===== config.mk =====
export PLATFORM = asap7
export DESIGN_NAME = mux_rr_n
export DESIGN_NICKNAME = d
export VERILOG_FILES = /design/src/rtl/mux_rr_n.sv
export SDC_FILE = /design/constraint.sdc
export NUM_CORES = 1
export LEC_CHECK = 0
export ABC_AREA = 1
export BUFFER_PORTS_ARGS = -buffer_cell BUFx2_ASAP7_75t_R
export CORE_ASPECT_RATIO = 0.6
export CORE_UTILIZATION = 55
export CORNER = TC
export DETAILED_ROUTE_END_ITERATION = 12
export GPL_ROUTABILITY_DRIVEN = 0
export PLACE_DENSITY = 0.81
export SYNTH_ARGS = -nofsm -noshare
export SYNTH_HDL_FRONTEND = slang
export SYNTH_SLANG_ARGS = --single-unit

===== constraint.sdc =====
# times in ps, capacitances in fF
create_clock -name clk -period 490 [get_ports clk]
set_input_delay 98 -clock clk [delete_from_list [all_inputs] [get_ports clk]]
set_output_delay 98 -clock clk [all_outputs]
set_load 1 [all_outputs]

===== src/rtl/mux_rr_n.sv =====
// mux_rr_n: N-channel to one registered output mux with manual or round-robin
// channel selection, a single-word output buffer and an accepted-word counter.
module mux_rr_n #(
    parameter int unsigned WIDTH    = 4,
    parameter int unsigned CHANNELS = 4,
    parameter int unsigned SELW     = 2
) (
    input  logic                      clk,
    input  logic                      rst,
    input  logic                      mode,
    input  logic [SELW-1:0]           sel_in,
    input  logic [CHANNELS*WIDTH-1:0] in_data,
    input  logic [CHANNELS-1:0]       in_valid,
    output logic [CHANNELS-1:0]       in_ready,
    output logic [WIDTH-1:0]          out_data,
    output logic                      out_valid,
    input  logic                      out_ready,
    output logic [SELW-1:0]           out_sel,
    output logic [7:0]                xfer_cnt
);

    localparam logic [0:0] ST_EMPTY = 1'b0;
    localparam logic [0:0] ST_FULL  = 1'b1;

    localparam logic [SELW-1:0] LAST_CH = SELW'(CHANNELS - 1);

    logic [0:0]      state;
    logic [0:0]      state_next;
    logic [SELW-1:0] ptr;

    logic            can_accept;
    logic            accept;

    logic            man_vld;
    logic [SELW-1:0] man_grant;
    logic            rr_vld;
    logic [SELW-1:0] rr_grant;
    logic            grant_vld;
    logic [SELW-1:0] grant;
    logic [WIDTH-1:0] grant_word;

    // Manual grant: sel_in must name an existing channel that has a word.
    always_comb begin
        man_vld   = 1'b0;
        man_grant = '0;
        for (int unsigned i = 0; i < CHANNELS; i++) begin
            if (sel_in == SELW'(i) && in_valid[i]) begin
                man_vld   = 1'b1;
                man_grant = SELW'(i);
            end
        end
    end

    // Round-robin grant: first valid channel searching ptr, ptr+1, ... with wrap.
    always_comb begin
        int unsigned cand;
        rr_vld   = 1'b0;
        rr_grant = '0;
        cand     = 0;
        for (int unsigned k = 0; k < CHANNELS; k++) begin
            cand = (32'(ptr) + k) % CHANNELS;
            for (int unsigned i = 0; i < CHANNELS; i++) begin
                if (!rr_vld && cand == i && in_valid[i]) begin
                    rr_vld   = 1'b1;
                    rr_grant = SELW'(i);
                end
            end
        end
    end

    // Grant selection, acceptance and per-channel ready strobes.
    always_comb begin
        grant_vld  = mode ? rr_vld   : man_vld;
        grant      = mode ? rr_grant : man_grant;
        can_accept = !rst && ((state == ST_EMPTY) || out_ready);
        accept     = can_accept && grant_vld;
        in_ready   = '0;
        grant_word = '0;
        for (int unsigned i = 0; i < CHANNELS; i++) begin
            if (grant == SELW'(i)) begin
                grant_word  = in_data[i*WIDTH +: WIDTH];
                in_ready[i] = accept;
            end
        end
    end

    // Output buffer state register.
    always_ff @(posedge clk) begin
        if (rst) begin
            state <= ST_EMPTY;
        end else begin
            state <= state_next;
        end
    end

    // Next-state logic: fill on accept, drain on consume without refill.
    always_comb begin
        state_next = state;
        case (state)
            ST_EMPTY: begin
                if (accept) begin
                    state_next = ST_FULL;
                end
            end
            ST_FULL: begin
                if (out_ready && !accept) begin
                    state_next = ST_EMPTY;
                end
            end
            default: state_next = ST_EMPTY;
        endcase
    end

    assign out_valid = (state == ST_FULL);

    // Output word, source index, scan pointer and accept counter.
    always_ff @(posedge clk) begin
        if (rst) begin
            out_data <= '0;
            out_sel  <= '0;
            ptr      <= '0;
            xfer_cnt <= '0;
        end else if (accept) begin
            out_data <= grant_word;
            out_sel  <= grant;
            xfer_cnt <= xfer_cnt + 8'd1;
            if (mode) begin
                ptr <= (grant == LAST_CH) ? '0 : grant + SELW'(1);
            end
        end
    end

endmodule


==> flow_summary.toml, run 1 <==
[placed_design]
dpl.hpwl_um = 408.3
portBuffers = 44
place_inst = 306
dp_slack_ps = -0.2635
place_area_um2 = 28.94

[timing]
finalCritPeriodShare_pct = 102.3
period_needed_ps = 501.0
holdWs_ps = 66.06
worstMarginPinSlew_ps = 84.72
timing.fmax_mhz = 1996
slew_headroom_pct = 73.53
skew_ps = 3.897
rsz0062_at_grt = "true"
layout_setup_ws_ps = -11.03
hold_violations = 0
slew_viol_final = 0
setup_tns_ps = -42.25
finalSetupViolations = 4

[cts]
cts.sinks = 17
cts_tree = "done"
root_buffer = "BUFx2"
ctsHtreeMaxLevel = 1
cts_buffers = 3
cts_max_path_buffers = 2
insertion_delay_ps = 46
clkTransAtPathRegs_ps = 32

[hold_path]
worstHoldPathType = "primary input to flip-flop"
holdPathStages = 2

[detailed_routing]
drtPass1Iterations = 2
vias = 1978
drcViolationCount = 0
drt_first_iter_violations = 33
wl_per_cell_um = 1.520
viasPerCell = 6.162
routed_wl_um = 488
antenna_left = 0

[final_layout]
design_area_um2 = 30.81
diodes = 0
final_layout_size_suffix_gt1_share_pct = 43.51
syn2layout_area_growth_pct = 28.30
finalNonFillerCells = 321
nNetsFinal = 312
multi_input_area_um2 = 16.62
n_fill_cell = 223
fin_util_pct = 74.77
seqCellArea_um2 = 4.972

[floorplanning]
die_area_um2 = 74.95
num_rows = 18
start_util_pct = 58.28
io_pins = 45
die_w_um = 10.53
core_area_um2 = 41.20
die_height_um = 7.118

[logic_synthesis]
netlist.area_leader.share_pct = 20.64
synth_top_area_cell = "DFFHQNx1"
ys_ff_latch = 17
synth_cell_types = 26
syn_area_um2 = 24.01
synthTopCellsByArea = "DFFHQNx1, AOI21x1, NAND2x1"
synth_warnings = 1
syn_nets = 245
ys_seq_area_share_pct = 20.64
syn_inst = 219
avgSynthCellArea_um2 = 0.1096

[critical_path]
path_class = "flip-flop to output pin"
cp_data_arrival_time_ps = 403
r2r.worst_path.cells = 17
critPathLaunchType = "flip-flop"
cp_max_fo = 5
cp-end-kind = "output pin"
cp.required_ps = 392

[pwr]
pwr_density_cell_mw_per_mm2 = 4591
peakVddDrop_mv = 1.209
leakage_nw = 28.35
power_mw = 0.1414

[global_routing]
grt_pass1_vias = 1817
grt_usage_pct = 8.374
overflow = 0
grt_max_degree = 18
grt_first_pass_wirelength_um = 800

[flow_run]
cap_violations = 0

[outcome]
violations = "setup timing"
status = "finished, violations left"
[cells in the mapped netlist, drive strengths merged]
library cell  count
BUF               7
AOI21            21
AND3             14
OR4               1
XOR2              4
AO21             10
OA211             1
OR3               4
OA21              5
INV              45
OAI21            11
AO32              1
NOR3              3
NAND2            26
DFFHQN           17
AND2             16
NAND3            10
NOR2             23
[cell usage in the layout (no fill, tap or decap), drive strengths merged]
cell    instances
AND2           16
AND3           14
AO21           10
AO32            1
AOI21          21
BUF            73
DFFHQN         17
INV            45
NAND2          26
NAND3          10
NOR2           23
NOR3            3
OA21            5
OA211           1
OAI21          11
OR3             4
OR4             1
XOR2            4
[area by class of cell]
type,instances,area share (%)
timing repair buffer,69,18.27
clock buffer,4,1.372
tap,36,3.407
multi-input combinational,150,53.95
inverter,45,6.862
sequential,17,16.14
[critical path, cell delays in order (launching register included)]
cell and delay [ps]:
DFFHQNx2 75, BUFx6f 26, NOR2x2 18, INVx2 10, OAI21x1 14, NOR2x1 20
NAND3x2 30, NOR2x2 22, NOR2x2 19, NAND2x1 11, OR3x2 39, NAND2x2 17
INVx3 12, AND2x2 22, BUFx3 18
[final timing paths]
check                                 start     endpoint  slack [ps]
worst min-delay path                    rst       ptr[1]          66
worst max register to register       ptr[1]  xfer_cnt[3]          39
worst min register to register  out_data[3]  out_data[3]          68
worst max-delay path                 ptr[1]  in_ready[3]         -11
[timing repair]
action,4_1_cts,5_1_grt
setup buffers,6,5
pin swaps,12,9
gates cloned,0,0
gates resized for setup,9,1
setup endpoints to repair,4,4
hold buffers,0,0
[sequential cells by signal, summed over array words and instances, names as in the netlist]
register,cells
out_valid,1
out_data,4
xfer_cnt,8
ptr,2
out_sel,2
[kinds of logic (layout without fill, tap and decap cells)]
| logic type | count (synthesis) | in the layout | synth area share [%] |
|---|---|---|---|
| XOR/XNOR | 4 | 4 | 2.672 |
| AO/OA/AOI/OAI | 49 | 49 | 22.28 |
| flip-flops | 17 | 17 | 20.64 |
| buffers and inverters | 52 | 118 | 11.23 |
| AND/OR/NAND/NOR | 97 | 97 | 43.17 |
[routing by layer]
| metal | GRT usage [%] | wire (um) | vias up |
|---|---|---|---|
| M1 | - | - | 817 |
| M2 | 21.30 | 210 | 1027 |
| M3 | 14.07 | 203 | 112 |
| M4 | 3.641 | 61 | 22 |
| M5 | 1.881 | 13 | 0 |
| M6 | 0 | 0 | 0 |
| M7 | 0 | 0 | - |
[power breakdown]
| part | switching [mW] | internal (mW) |
|---|---|---|
| registers | 0.00190 | 0.0452 |
| clock network | 0.0139 | 0.0149 |
| logic | 0.0367 | 0.0289 |
(Power assumes the default switching activity.)
==> run 2, diff against run 1 <==
SKIP_LAST_GASP = 1   (was not set)
==> run 2 against run 1 <==
- the flow still finishes with violations (setup timing)
- power is essentially flat
- setup slack gained 0.15 ps
- global-route usage is the same
- via count grew 0.20%
- maximum frequency is essentially flat
- core utilization is essentially flat
==> flow_summary.toml, run 2 (synthesis gave the netlist of run 1 again) <==
[outcome]
status = "finished, violations left"
violations = "setup timing"

[cts]
cts_buffers = 3
ctsHtreeMaxLevel = 1
cts.sinks = 17
insertion_delay_ps = 46
cts_hold_buf = 0
cts_tree = "done"
clkTransAtPathRegs_ps = 32
root_buffer = "BUFx2"
cts_max_path_buffers = 2

[critical_path]
critPathLaunchType = "flip-flop"
r2r.worst_path.cells = 17
cp-end-kind = "output pin"
cp_max_fo = 5
endpoint = "in_ready[3]"
cp_data_arrival_time_ps = 403
ff2ff_setup_slack_ps = 39
r2r-end = "xfer_cnt[3]"
path_class = "flip-flop to output pin"
r2r-start = "ptr[1]"
cp.required_ps = 392
critPathLaunch = "ptr[1]"

[final_layout]
diodes = 0
reg_top3 = "xfer_cnt: 8 flops, out_data: 4 flops"
regMostFlops = "xfer_cnt"
largest_register_ffs = 8
layout_common_cells = "BUFx2, INVx1, BUFx3, NAND2x1, AOI21x1"
n_fill_cell = 222
final_common_cell = "BUFx2"
final_layout_size_suffix_gt1_share_pct = 43.16
multi_input_area_um2 = 16.62
seqCellArea_um2 = 4.972
syn2layout_area_growth_pct = 28.23
design_area_um2 = 30.79
nNetsFinal = 312
fin_util_pct = 74.73

[global_routing]
grt_usage_pct = 8.374
grt_max_degree = 18
overflow = 0
grt_first_pass_wirelength_um = 800
grt_pass1_vias = 1817

[timing]
finalCritPeriodShare_pct = 102.2
slew_headroom_pct = 73.47
period_needed_ps = 500.9
slew_viol_final = 0
hold_violations = 0
setup_tns_ps = -41.84
timing.fmax_mhz = 1996
rsz0062_at_grt = "true"
holdWs_ps = 66.07
skew_ps = 3.908
worstMarginPinSlew_ps = 84.88
finalSetupViolations = 4
layout_setup_ws_ps = -10.88

[floorplanning]
core_area_um2 = 41.20
io_pins = 45
start_util_pct = 58.28
die_height_um = 7.118
die_area_um2 = 74.95
num_rows = 18
die_w_um = 10.53

[flow_run]
cap_violations = 0

[detailed_routing]
routed_wl_um = 489
wl_per_cell_um = 1.523
drt_first_iter_violations = 32
viasPerCell = 6.174
vias = 1982
drtPass1Iterations = 2
drcViolationCount = 0
antenna_left = 0

[placed_design]
place_area_um2 = 28.94
portBuffers = 44
dpl.hpwl_um = 408.3

[pwr]
peakVddDrop_mv = 1.209
pwr_density_cell_mw_per_mm2 = 4594
leakage_nw = 28.29

[hold_path]
worstHoldPathType = "primary input to flip-flop"
==> run 2: worst min-delay path by stage <==
stage | from | end | slack (ps) | cells past startpoint
after floorplan | xfer_cnt[1] | xfer_cnt[1] | 65 | 2
after global placement | xfer_cnt[1] | xfer_cnt[1] | 68 | 2
after detailed placement | xfer_cnt[1] | xfer_cnt[1] | 68 | 2
after CTS | rst | ptr[1] | 66 | 2
after global routing | rst | ptr[1] | 65 | 2
final | rst | ptr[1] | 66 | 2
==> run 2: timing repair <==
item | 4_1_cts | 5_1_grt
resized for setup | 9 | 0
endpoints found under the setup margin | 4 | 4
pin swaps | 12 | 8
setup buffers | 6 | 5
==> run 2: metal layers <==
layer / routed length, um / GRT usage (%) / share of wire, % / vias up
M7: 0 / 0 / 0 / -
M6: 0 / 0 / 0 / 0
M5: 13 / 1.881 / 2.7 / 0
M4: 61 / 3.641 / 12 / 22
M3: 205 / 14.07 / 42 / 110
M2: 209 / 21.30 / 43 / 1033
M1: - / - / - / 817
==> run 2: power by group <==
group / leakage (nW) / total [mW] / switching [mW] / internal [mW]
clock network: 0.512 / 0.0287 / 0.0139 / 0.0149
registers: 3.84 / 0.0471 / 0.00190 / 0.0452
logic: 23.9 / 0.0656 / 0.0366 / 0.0289
total: 28.3 / 0.141 / 0.0524 / 0.0890
==> run 2: per-stage QoR <==
step	std cells	setup WS, ps	power (mW)
after detailed placement	306	-0.2635	0.1095
after global routing	321	-26.04	0.1466
after global placement	306	5.701	0.1090
after CTS	316	-12.77	0.1401
after floorplan	219	6.461	0.09371
final	321	-10.88	0.1415
==> run 2: layout make-up <==
class	count	area share, %
Multi-Input combinational cell	150	53.98
Clock buffer	4	1.373
Tap cell	36	3.409
Timing Repair Buffer	69	18.28
Sequential cell	17	16.15
Inverter	45	6.818
==> run 2: worst max-delay path, stage by stage (launching register included) <==
cell and delay, ps:
DFFHQNx2 75, BUFx6f 26, NOR2x2 18, INVx2 10, OAI21x1 14, NOR2x1 20, NAND3x2 29, NOR2x2 22
NOR2x2 19, NAND2x1 11, OR3x2 39, NAND2x2 17, INVx3 12, AND2x2 22, BUFx3 18
